===== src/rtl/mem_pkg.sv =====
// Shared types and defaults for the MEM-stage access controller and MEM/WB register.
package mem_pkg;

   typedef enum logic [0:0] {
      IDLE = 1'b0,
      WAIT = 1'b1
   } mem_state_t;

   typedef struct packed {
      logic        we;
      logic        rd_sel;
      logic        next_pc;
      logic [15:0] addr;
      logic [31:0] wdata;
      logic [31:0] alu;
   } mem_req_t;

   localparam int          DEF_TIMEOUT  = 64;
   localparam logic [31:0] DEF_ERR_DATA = 32'hDEAD_BEEF;

endpackage


===== src/rtl/mem_wb_stage.sv =====
// MEM-stage data-memory access FSM plus MEM/WB pipeline register; stalls upstream while an access is outstanding.
// Optional stall-cycle counter output perf_stall_cnt is built when MEM_PERF_CNT_EN is defined.
import mem_pkg::*;

module mem_wb_stage #(
   parameter int          TIMEOUT  = DEF_TIMEOUT,
   parameter logic [31:0] ERR_DATA = DEF_ERR_DATA
) (
   input  logic        clk,
   input  logic        rst,
   input  logic        MEM_VALID,
   input  logic        MEM_DM_WE,
   input  logic        MEM_RF_D_SEL,
   input  logic [31:0] MEM_ALU_RES,
   input  logic [31:0] MEM_muxB,
   input  logic [15:0] MEM_DM_ADDR,
   input  logic        MEM_NEXT_PC,
   output logic        dm_req,
   output logic        dm_we,
   output logic [15:0] dm_addr,
   output logic [31:0] dm_wdata,
   input  logic        dm_ack,
   input  logic [31:0] dm_rdata,
   output logic        MEM_STALL,
   output logic        WB_VALID,
   output logic [31:0] WB_RF_DATA,
   output logic        WB_NEXT_PC,
   output logic        WB_RF_D_SEL,
   output logic        dm_err
`ifdef MEM_PERF_CNT_EN
   ,
   output logic [31:0] perf_stall_cnt
`endif
);

   localparam int             CW       = $clog2(TIMEOUT) + 1;
   localparam logic [CW-1:0]  CNT_LAST = CW'(TIMEOUT - 1);
   localparam logic [CW-1:0]  CNT_MAX  = '1;

   mem_state_t    state;
   mem_req_t      req;
   logic [CW-1:0] cnt;

   logic acc;
   logic in_wait;
   logic timeout;
   logic rd_from_mem;

   assign acc         = MEM_VALID & (MEM_DM_WE | MEM_RF_D_SEL);
   assign in_wait     = (state == WAIT);
   // An ack in the last allowed cycle still wins over the timeout.
   assign timeout     = in_wait & ~dm_ack & (cnt == CNT_LAST);
   assign rd_from_mem = req.rd_sel & ~req.we;

   assign dm_req   = in_wait;
   assign dm_we    = in_wait & req.we;
   assign dm_addr  = in_wait ? req.addr  : 16'h0;
   assign dm_wdata = in_wait ? req.wdata : 32'h0;

   assign MEM_STALL = ~rst & (in_wait ? (~dm_ack & ~timeout) : acc);

   always_ff @(posedge clk) begin
      if (rst) begin
         state       <= IDLE;
         req         <= '0;
         cnt         <= '0;
         WB_VALID    <= 1'b0;
         WB_RF_DATA  <= 32'h0;
         WB_NEXT_PC  <= 1'b0;
         WB_RF_D_SEL <= 1'b0;
         dm_err      <= 1'b0;
      end else begin
         case (state)
            IDLE: begin
               if (acc) begin
                  req.we      <= MEM_DM_WE;
                  req.rd_sel  <= MEM_RF_D_SEL;
                  req.next_pc <= MEM_NEXT_PC;
                  req.addr    <= MEM_DM_ADDR;
                  req.wdata   <= MEM_muxB;
                  req.alu     <= MEM_ALU_RES;
                  cnt         <= '0;
                  state       <= WAIT;
                  WB_VALID    <= 1'b0;
               end else begin
                  WB_VALID    <= MEM_VALID;
                  WB_RF_DATA  <= MEM_ALU_RES;
                  WB_NEXT_PC  <= MEM_NEXT_PC;
                  WB_RF_D_SEL <= MEM_RF_D_SEL;
               end
            end
            WAIT: begin
               if (dm_ack || timeout) begin
                  state       <= IDLE;
                  WB_VALID    <= 1'b1;
                  WB_NEXT_PC  <= req.next_pc;
                  WB_RF_D_SEL <= req.rd_sel;
                  if (rd_from_mem)
                     WB_RF_DATA <= dm_ack ? dm_rdata : ERR_DATA;
                  else
                     WB_RF_DATA <= req.alu;
                  if (timeout)
                     dm_err <= 1'b1;
               end else begin
                  WB_VALID <= 1'b0;
                  if (cnt != CNT_MAX)
                     cnt <= cnt + 1'b1;
               end
            end
            default: state <= IDLE;
         endcase
      end
   end

`ifdef MEM_PERF_CNT_EN
   always_ff @(posedge clk) begin
      if (rst)
         perf_stall_cnt <= 32'h0;
      else if (MEM_STALL)
         perf_stall_cnt <= perf_stall_cnt + 32'd1;
   end
`endif

endmodule


===== config.mk =====
export PLATFORM = ihp-sg13g2
export DESIGN_NAME = mem_wb_stage
export DESIGN_NICKNAME = d
export VERILOG_FILES = /design/src/rtl/mem_pkg.sv /design/src/rtl/mem_wb_stage.sv
export SDC_FILE = /design/constraint.sdc
export NUM_CORES = 1
export LEC_CHECK = 0
export ABC_CLOCK_PERIOD_IN_PS = 1590
export BUFFER_PORTS_ARGS = -buffer_cell sg13g2_buf_2
export CAP_MARGIN = 25
export CORE_ASPECT_RATIO = 1.5
export CORE_UTILIZATION = 50
export CTS_BUF_LIST = sg13g2_buf_4
export DETAILED_ROUTE_END_ITERATION = 8
export PLACE_DENSITY = 0.79
export REMOVE_ABC_BUFFERS = 1
export SYNTH_ARGS = -nofsm -noshare
export SYNTH_HDL_FRONTEND = slang
export SYNTH_SLANG_ARGS = --single-unit

===== constraint.sdc =====
create_clock -name clk -period 1.59 [get_ports clk]
set_input_delay 0.159 -clock clk [delete_from_list [all_inputs] [get_ports clk]]
set_output_delay 0.159 -clock clk [all_outputs]
set_load 0.1 [all_outputs]

* Yosys cells after proc, flatten, opt, wreduce, memory -nomap -nowiden *
Cells that the tools add are included.

operators by class
  add/sub/neg operators = 1
  equal/unequal tests = 7
  muxes and demuxes = 24
  bitwise gates (word level) = 13
  reductions and logical operators = 5

operator list
  cell                                            number
  2-to-1 mux 32 bit                               5
  case mux 32 bit (2 select lines)                1
  2-to-1 mux 7 bit                                3
  2-to-1 mux 16 bit                               1
  case mux 7 bit (2 select lines)                 1
  2-to-1 mux 1 bit                                9
  case mux 1 bit (2 select lines)                 4
  adder 7 x 1 -> 7 bit (second input constant)    1
  bitwise AND 1 bit                               7
  == test 7 x 6 -> 1 bit (second input constant)  1
  != test 7 bit (second input constant)           1
  != test 2 bit (second input constant)           3
  AND reduction 3 bit                             2
  NOT 1 bit                                       5
  != test 2 x 1 -> 1 bit (second input constant)  2
  AND reduction 2 bit                             2
  logical OR 1 bit                                1
  bitwise OR 1 bit                                1

storage, ports and cells
  register bits = 127
  input bits = 119
  output and inout port bits = 87

* Longest topological paths before layout *
Gate-level depths: netlist of the first run.

  depth after elaboration = 7
  gate-level depth with buffers = 7

* Worst setup path before layout of the first run *
No wires, ideal clock.

  kind = flip-flop to flip-flop
  start point = register state (netlist: dm_req)
  end point = register WB_NEXT_PC
  library setup time = 0.125 ns
  data arrival time = 2.168 ns
  data required time = 1.465 ns
  slack = -0.703 ns
  stages on the path, launching flop included = 6
  buffers on the path = 1
  clock period less this slack = 2.293 ns
  path through = dfrbpq_1 > buf_8 > nor2b_2 > a21oi_2 > nor3_1 > a21o_1

between the ends
  word-level cells in the longest chain between the ends = 5

RTL lines
  what                              line                source
  from (decl)                       mem_wb_stage.sv:40  mem_state_t state;
  from (signal assigned)            mem_wb_stage.sv:64  state <= IDLE;
  from (signal assigned)            mem_wb_stage.sv:83  state <= WAIT;
  from (signal assigned)            mem_wb_stage.sv:94  state <= IDLE;
  bitwise AND 1 bit (2 in series)   mem_wb_stage.sv:52  assign timeout = in_wait & ~dm_ack & (cnt == CNT_LAST);
  logical OR 1 bit                  mem_wb_stage.sv:93  if (dm_ack || timeout) begin
  != test 2 x 1 -> 1 bit (no line)  --
  AND reduction 2 bit (no line)     --
  to (signal assigned)              mem_wb_stage.sv:96  WB_NEXT_PC <= req.next_pc;
  to (decl)                         mem_wb_stage.sv:27  output logic WB_NEXT_PC,

Parallel ways exist; a longest one is shown, timed or not.
A chain may end at the register's enable or synchronous reset.

* Final worst setup path of the first run *
  start point = register state (netlist: dm_req)
  end point = output port dm_wdata[21]

between the ends
  word-level cells in the longest chain between the ends = 1

RTL lines
  what               line                source
  2-to-1 mux 32 bit  mem_wb_stage.sv:58  assign dm_wdata = in_wait ? req.wdata : 32'h0;
  to (decl)          mem_wb_stage.sv:21  output logic [31:0] dm_wdata,

Every way passes these cells.

==> metrics.yaml, run 1 <==
crit_path_end_kind: "output port"
synth_top_area_share_pct: 52.3
antenna_found_initial: 0
powerDensity_mw_per_mm2: 457
grt_max_degree: 17
netlist_top_cells_count: "169 x nand2_1, 127 x dfrbpq_1, 120 x a21oi_1, 58 x and2_1, 48 x buf_1"
grt_pass1_wl_um: 48300
setup_tns_ps: 0
pwr-share-clk_pct: 25.3
overflow: 0
synth_area_leaders: "dfrbpq_1 52%, nand2_1 10%, a21oi_1 9.1%"
portBuffers: 205
period_minus_slack_ps: 1510
slowest_stage: "dfrbpq_2"
viasPerCell: 5.50
worstHoldPathCells: 3
crit_chain: "buf_2 > buf_4 > buf_2 > buf_4 > and2_1 > buf_4"
grt_pass1_vias: 6804
start_kind: "flop"
drive_gt1_share_pct: 22.6
synth.distinct_cells: 27
worstHoldStart: "MEM_RF_D_SEL"
r2r_cells: 8
syn-cell-area_sq_mm: 0.0119
grt.total_usage_pct: 11.7
synth_largest_area_cell: "dfrbpq_1"
clkSinkCount: 127
max_slew_margin_pct: 90.5
p_leak_nw: 501
critPathMostFrequentCell: "buf_4"
io_pins: 206
max_cap_violations: 0
fin_area_sq_mm: 0.0172
diodes: 0
path_clk_slew_ps: 40
wl_per_cell_um: 25.3
initial_core_util_pct: 51.3
core_sq_mm: 0.0232
dp_cells: 1117
fp.dieArea_sq_mm: 0.0361
gp_routability_congestion: 0.567
root_buffer: "buf_4"
h-tree-depth: 5
min_to: "req[81]"
cts_made_buffers: 49
finalNonFillerCells: 1251
fmax_mhz: 664
synthCells: 748
ys_ff_latch: 127
crit_buf_inv: 5
die_y_um: 224
taps: 0
crit_arrival_ps: 1350
std_cell_rows: 49
status: "finished with violations"
crit_required_ps: 1430
drt-pass1-iter-count: 5
ys_warn_count: 1
area_delta_synth_final_pct: 44.8
drv_slew: 0
setup_viol: 0
worstMarginPinSlew_ps: 239
vias: 6882
sequentialPowerShare_pct: 58.8
failed_checks: "fanout limit"
drc: 0
hpwl_um: 22500
avgSynthCellArea_sq_um: 15.9
intPower_mw: 6.16
switching_share_pct: 21.8
dr_wl_metal4_um: 1890
drt-initial-drc-count: 425
p_switching_mw: 1.72
critPathKind: "flop to output port"
pwr-share-comb_pct: 16.0
setup.worst_path.start: "dm_req"
drv_fanout: 1
synth.most_common_cell: "nand2_1"
slowest_delay_ps: 220
finalNetCount: 1371
finClkSkew_ps: 15.1
ff2ff_setup_slack_ps: 90
wl_metal3_um: 12700
hold_slack_ps: 24.4
synth_flop_cell: "dfrbpq_1"
hold_path_class: "primary input to flop"
metal2_length_um: 17100
ys_seq_area_share_pct: 52.3
period_share_pct: 94.7
placed_area_sq_mm: 0.0150
cts_tree: "done"
path_delay_family: "buffers and inverters"
rr_endpoint: "req[40]"
drt-total-wl_um: 31700
clk_latency_ps: 390
antenna_left: 0
critical_path.max_fanout: 8
ir_worst_vdd_mv: 12.3
r2r-start: "dm_req"
hold_violations: 0
n_fill_cell: 1026
die_x_um: 161
clk_path_buf_depth: 3
worst max-delay path by stage:
stage,cells after the start,slack (ps),to
after floorplan,4,-1760,req[0]
after global placement,6,320,WB_RF_DATA[13]
after detailed placement,7,260,WB_RF_DATA[24]
after CTS,8,20,req[40]
after global routing,6,-20,dm_wdata[21]
final,6,80,dm_wdata[21]
power groups by stage:
stage	clock (mW)	combinational [mW]	sequential, mW
2_1_floorplan	0	0.452	4.92
3_3_place_gp	0	1.08	4.67
3_5_place_dp	0	1.09	4.67
4_1_cts	2.00	1.22	4.63
5_1_grt	2.16	1.35	4.64
6_report	1.99	1.26	4.63
worst min-delay path: stages:
cell	delay, ps
buf_2	80
nand2_1	50
a21oi_1	60
repair_timing:
item | in CTS | in global routing
hold endpoints to repair | 83 | 0
hold buffers | 84 | 0
setup buffers | 0 | 0
pin swaps | 0 | 1
gates resized for setup | 15 | 21
endpoints found under the setup margin | 25 | 27
gates cloned | 0 | 0
metrics by stage:
step	total power, mW	setup slack [ps]	utilization, %
finish	7.88	84.4	74.3
global route	8.15	-20.5	74.3
CTS	7.85	17.0	73.7
detailed placement	5.76	256	64.5
global placement	5.75	322	64.5
floorplan	5.37	-1760	-
sequential cells by signal, summed over array words and instances (netlist names):
name / cells
cnt: 7
dm_err: 1
req: 83
WB_RF_DATA: 32
dm_req: 1
WB_RF_D_SEL: 1
WB_VALID: 1
WB_NEXT_PC: 1
placed cells by master (no fill, tap or decap):
cell / instances
nor3_1: 3
nand2b_1: 29
nor2b_1: 34
buf_1: 81
nor3_2: 1
nand4_1: 35
a22oi_1: 1
a21o_1: 2
dlygate4sd3_1: 84
dfrbpq_2: 1
nor2_2: 1
nor2b_2: 2
mux2_1: 32
dfrbpq_1: 126
or2_1: 2
tiehi: 127
o21ai_1: 39
buf_16: 1
nand2_1: 169
nand3_1: 2
and3_1: 2
and2_1: 58
nand3b_1: 2
buf_8: 10
a21oi_1: 120
buf_4: 61
buf_2: 205
nor2_1: 12
a221oi_1: 3
a21oi_2: 1
inv_1: 5
area by class of cell:
cell class | count | area (sq um) | area share [%]
clock inverter | 1 | 5.44 | 0.0316
multi-input combinational | 550 | 5080 | 29.5
clock buffer | 49 | 711 | 4.13
inverter | 4 | 21.8 | 0.126
tie | 127 | 922 | 5.35
sequential | 127 | 6220 | 36.1
timing repair buffer | 393 | 4270 | 24.8
per-layer routing:
layer / vias up / GRT usage [%] / share of wire [%]
Metal1: 3490 / - / -
Metal2: 3126 / 31.8 / 54
Metal3: 264 / 16.3 / 40
Metal4: 2 / 0.345 / 6.0
Metal5: - / 0 / 0.098
kinds of logic (layout without fill, tap and decap cells):
kind of cell	after synthesis	in the layout	share of synthesized area [%]
AND/OR/NAND/NOR	352	352	24.8
multiplexers	32	32	4.88
flip-flops	127	127	52.3
AO/OA/AOI/OAI	166	166	12.9
buffers and inverters	70	447	5.06
other	1	127	0.0610
Note: power is estimated with default switching activity, not from simulation.
==> run 2, diff against run 1 <==
- PLACE_DENSITY: 0.79 -> 0.78
==> run 2 against run 1 <==
- the run still ends with fanout limit unresolved
- non-clock buffer count is 2 higher
- critical path type is now primary input to output port
- combinational power hardly changed
- critical endpoint is now MEM_STALL
- largest cell class unchanged
- register-to-register slack better by 90 ps
- count of clock-buffer cells in the layout stayed put
- largest power group unchanged
- first-iteration DRC count is 20% lower
- hold slack better by 96 ps
==> metrics.yaml, run 2 (synthesized netlist as in run 1, its figures left out) <==
core_sq_mm: 0.0232
crit_chain: "dlygate4sd3_1 > buf_2 > nor2b_2 > a21oi_2 > nor3_1 > buf_1 > buf_16"
slowest_delay_ps: 360
r2r_cells: 6
intPower_mw: 6.15
rr_endpoint: "req[11]"
fin_area_sq_mm: 0.0172
crit_arrival_ps: 1310
io_pins: 206
finClkSkew_ps: 9.78
antenna_left: 0
ff2ff_setup_slack_ps: 180
antenna_found_initial: 0
slowest_stage: "dlygate4sd3_1"
reg_top3: "req (83), WB_RF_DATA (32), cnt (7)"
max_slew_margin_pct: 89.8
drt-initial-drc-count: 338
placed_area_sq_mm: 0.0149
area_delta_synth_final_pct: 44.5
drt-pass1-iter-count: 5
crit_path_end_kind: "output port"
die_y_um: 224
clkSinkCount: 127
hold_slack_ps: 121
n_fill_cell: 1021
start_kind: "primary input"
root_buffer: "buf_4"
top_register: "req"
h-tree-depth: 5
drive_gt1_share_pct: 22.4
p_total_mw: 7.86
portBuffers: 205
taps: 0
metal2_length_um: 16500
critPathKind: "primary input to output port"
hold_path_class: "primary input to flop"
grt_max_degree: 17
drt-total-wl_um: 30800
pre_cts_ws_ps: 221
worstHoldStart: "rst"
period_share_pct: 92.3
sequentialPowerShare_pct: 58.9
period_minus_slack_ps: 1470
fmax_mhz: 682
drv_slew: 0
path_clk_slew_ps: 40
p_switching_mw: 1.70
diodes: 0
powerDensity_mw_per_mm2: 457
critical_path.max_fanout: 6
drc: 0
pwr-share-clk_pct: 25.2
status: "finished with violations"
hpwl_um: 22000
cts_tree: "done"
mostFrequentLayoutCell: "buf_2"
min_to: "req[23]"
std_cell_rows: 49
largest_register_ffs: 83
clk_path_buf_depth: 3
r2r-start: "dm_req"
crit_required_ps: 1430
fp.dieArea_sq_mm: 0.0361
wl_per_cell_um: 24.6
wl_metal3_um: 12800
clk_latency_ps: 380
grt_pass1_vias: 6808
setup_viol: 0
failed_checks: "fanout limit"
dr_wl_metal4_um: 1390
utilization_pct: 74.1
hold_violations: 0
grt.total_usage_pct: 11.4
worstMarginPinSlew_ps: 255
grt_pass1_wl_um: 47600
cts_made_buffers: 49
worstHoldPathCells: 3
finalNetCount: 1373
p_leak_nw: 503
switching_share_pct: 21.7
die_x_um: 161
initial_core_util_pct: 51.3
vias: 6748
max_cap_violations: 0
ir_worst_vdd_mv: 6.91
viasPerCell: 5.39
pwr-share-comb_pct: 15.9
gp_routability_congestion: 0.576
drv_fanout: 1
setup_ws_ps: 123
final_cell_mix: "200 x buf_2, 169 x nand2_1, 127 x tiehi, 126 x dfrbpq_1, 120 x a21oi_1"
overflow: 0
## run 2: cell count changes in the layout (fill, tap and decap cells not counted)
cell           before  now
buf_2             205  200
buf_4              61   73
buf_1              81   83
buf_8              10    1
dlygate4sd3_1      84   86
## run 2: worst max path at each step
stage / from / endpoint / cells after the start
6_report: MEM_VALID / MEM_STALL / 7
5_1_grt: dm_req / MEM_STALL / 5
4_1_cts: dm_req / dm_wdata[10] / 5
3_5_place_dp: dm_req / req[54] / 6
3_3_place_gp: dm_req / req[59] / 6
2_1_floorplan: dm_req / req[0] / 4
## run 2: worst max-delay path: cells and delay by family
family / cells / cell delay (ps)
compound gates: 1 / 140
buf+inv: 4 / 730
simple gates: 2 / 270
## run 2: repair_timing
action,in CTS,in global routing
endpoints found under the setup margin,25,35
pin swaps,0,1
setup buffers,0,2
hold endpoints to repair,84,0
hold buffers,86,0
resized for setup,23,7
## run 2: power by group through the flow
stage | Combinational [mW] | Sequential, mW | Clock (mW)
3_3_place_gp | 1.07 | 4.67 | 0
5_1_grt | 1.34 | 4.64 | 2.16
6_report | 1.25 | 4.63 | 1.98
3_5_place_dp | 1.09 | 4.67 | 0
4_1_cts | 1.22 | 4.62 | 2.00
2_1_floorplan | 0.452 | 4.92 | 0
## run 2: cell type report
type | count | area [sq um] | area share [%]
flip-flops and latches | 127 | 6220 | 36.2
multi-input cells | 550 | 5080 | 29.5
repair buffers | 395 | 4240 | 24.6
tie cells | 127 | 922 | 5.36
clock buffers | 49 | 711 | 4.14
inverters | 4 | 21.8 | 0.127
clock inverters | 1 | 5.44 | 0.0316
## run 2: stage by stage
step	cells	setup TNS, ps
floorplan	808	-235150
global placement	1115	0
detailed placement	1115	0
CTS	1251	0
global route	1253	-8.87
finish	1253	0
## run 2: per-layer routing
layer	vias to the layer above	GRT usage [%]	part of all wire, %
Metal1	3490	-	-
Metal2	3036	29.8	54
Metal3	220	16.6	42
Metal4	2	0.592	4.5
Metal5	-	0	0.10
==> run 3, diff against run 2 <==
- MAX_ROUTING_LAYER: default -> Metal4
==> run 3 against run 2 <==
- the run still ends with fanout limit unresolved
- cell count unchanged
- first-iteration DRC count rose by 14%
- sequential power is essentially flat
- wire length hardly changed
- largest power group unchanged
- count of clock-buffer cells in the layout did not move
- via count increased by 0.33%
- die area unchanged
- total power hardly changed
==> metrics.yaml, run 3 (synthesized netlist as in run 1, its figures left out) <==
core_sq_mm: 0.0232
start_kind: "primary input"
p_leak_nw: 503
slowest_stage: "dlygate4sd3_1"
overflow: 0
finClkSkew_ps: 9.59
max_cap_violations: 0
drt-total-wl_um: 30800
fin_area_sq_mm: 0.0172
worstMarginPinSlew_ps: 269
root_buffer: "buf_4"
diodes: 0
period_minus_slack_ps: 1470
crit_arrival_ps: 1720
final_cell_mix: "200 x buf_2, 169 x nand2_1, 127 x tiehi, 126 x dfrbpq_1, 120 x a21oi_1"
portBuffers: 205
top_register: "req"
drv_slew: 0
ir_worst_vdd_mv: 6.90
drt-initial-drc-count: 384
drv_fanout: 1
area_delta_synth_final_pct: 44.5
placed_area_sq_mm: 0.0149
crit_required_ps: 1840
slowest_delay_ps: 400
period_share_pct: 92.7
crit_buf_inv: 4
std_cell_rows: 49
antenna_found_initial: 0
max_slew_margin_pct: 89.3
critPathKind: "primary input to flop"
taps: 0
crit_chain: "dlygate4sd3_1 > buf_2 > nor2b_2 > nand2_1 > buf_1 > nand2_1 > a21oi_1 > dlygate4sd3_1"
path_delay_family: "buffers and inverters"
die_x_um: 161
grt_pass1_wl_um: 47800
finalNetCount: 1373
status: "finished with violations"
clk_latency_ps: 370
powerDensity_mw_per_mm2: 457
mostFrequentLayoutCell: "buf_2"
hpwl_um: 22000
grt.total_usage_pct: 15.8
drive_gt1_share_pct: 22.4
grt_pass1_vias: 6843
vias: 6770
antenna_left: 0
hold_violations: 0
largest_register_ffs: 83
cts_made_buffers: 49
die_y_um: 224
gp_routability_congestion: 0.724
h-tree-depth: 5
grt_max_degree: 17
fp.dieArea_sq_mm: 0.0361
cts_tree: "done"
wl_per_cell_um: 24.6
setup_tns_ps: 0
io_pins: 206
path_clk_slew_ps: 40
viasPerCell: 5.40
initial_core_util_pct: 51.3
clk_path_buf_depth: 3
hold_path_class: "primary input to flop"
critical_path.max_fanout: 7
drt-pass1-iter-count: 4
crit_path_end_kind: "flop"
failed_checks: "fanout limit"
clkSinkCount: 127
setup_viol: 0
reg_top3: "req (83), WB_RF_DATA (32), cnt (7)"
p_total_mw: 7.86
fmax_mhz: 678
drc: 0
-- run 3: cell counts in the layout (fill, tap and decap cells not counted) --
No cell type changed its count.
-- run 3: layout make-up --
type / instances / area, sq um
tie: 127 / 922
timing repair buffer: 395 / 4240
sequential: 127 / 6220
clock inverter: 1 / 5.44
multi-input combinational: 550 / 5080
fill: 1021 / 6010
inverter: 4 / 21.8
clock buffer: 49 / 711
-- run 3: power by group --
part | internal [mW] | switching (mW) | total (mW)
combinational | 0.472 | 0.777 | 1.25
sequential | 4.56 | 0.0678 | 4.63
clock | 1.12 | 0.859 | 1.98
-- run 3: path summary, 6_finish.rpt --
check	from	endpoint	slack (ps)	depth (start not counted)
setup / recovery	MEM_VALID	req[11]	120	8
setup reg to reg	dm_req	req[11]	190	6
hold / removal	rst	req[23]	130	3
hold reg to reg	WB_RF_DATA[4]	WB_RF_DATA[4]	290	2
-- run 3: repair_timing --
| action | CTS | global route |
|---|---|---|
| setup buffers | 0 | 2 |
| setup endpoints to repair | 25 | 35 |
| hold buffers | 86 | 0 |
| resized for setup | 23 | 7 |
| pin swaps | 0 | 1 |
| endpoints found under the hold margin | 84 | 0 |
-- run 3: layer usage --
metal	GRT usage, %	routed length (um)	part of all wire [%]	vias up
Metal5	-	0	0	-
Metal4	0.592	1400	4.5	0
Metal3	16.6	12800	42	203
Metal2	30.0	16600	54	3074
Metal1	-	-	-	3493
-- run 3: through the flow --
| stage | cells | hold slack (ps) | utilization [%] | setup slack [ps] |
|---|---|---|---|---|
| finish | 1253 | 126 | 74.1 | 115 |
| detailed placement | 1115 | 282 | 64.3 | 221 |
| global placement | 1115 | 278 | 64.3 | 229 |
| global route | 1253 | 106 | 74.1 | -8.87 |
| floorplan | 808 | 212 | - | -1760 |
| CTS | 1251 | 91.6 | 74.0 | 11.2 |
-- run 3: worst min-delay path: stages --
cell and delay (ps):
buf_2 120, buf_1 140, a21oi_1 40
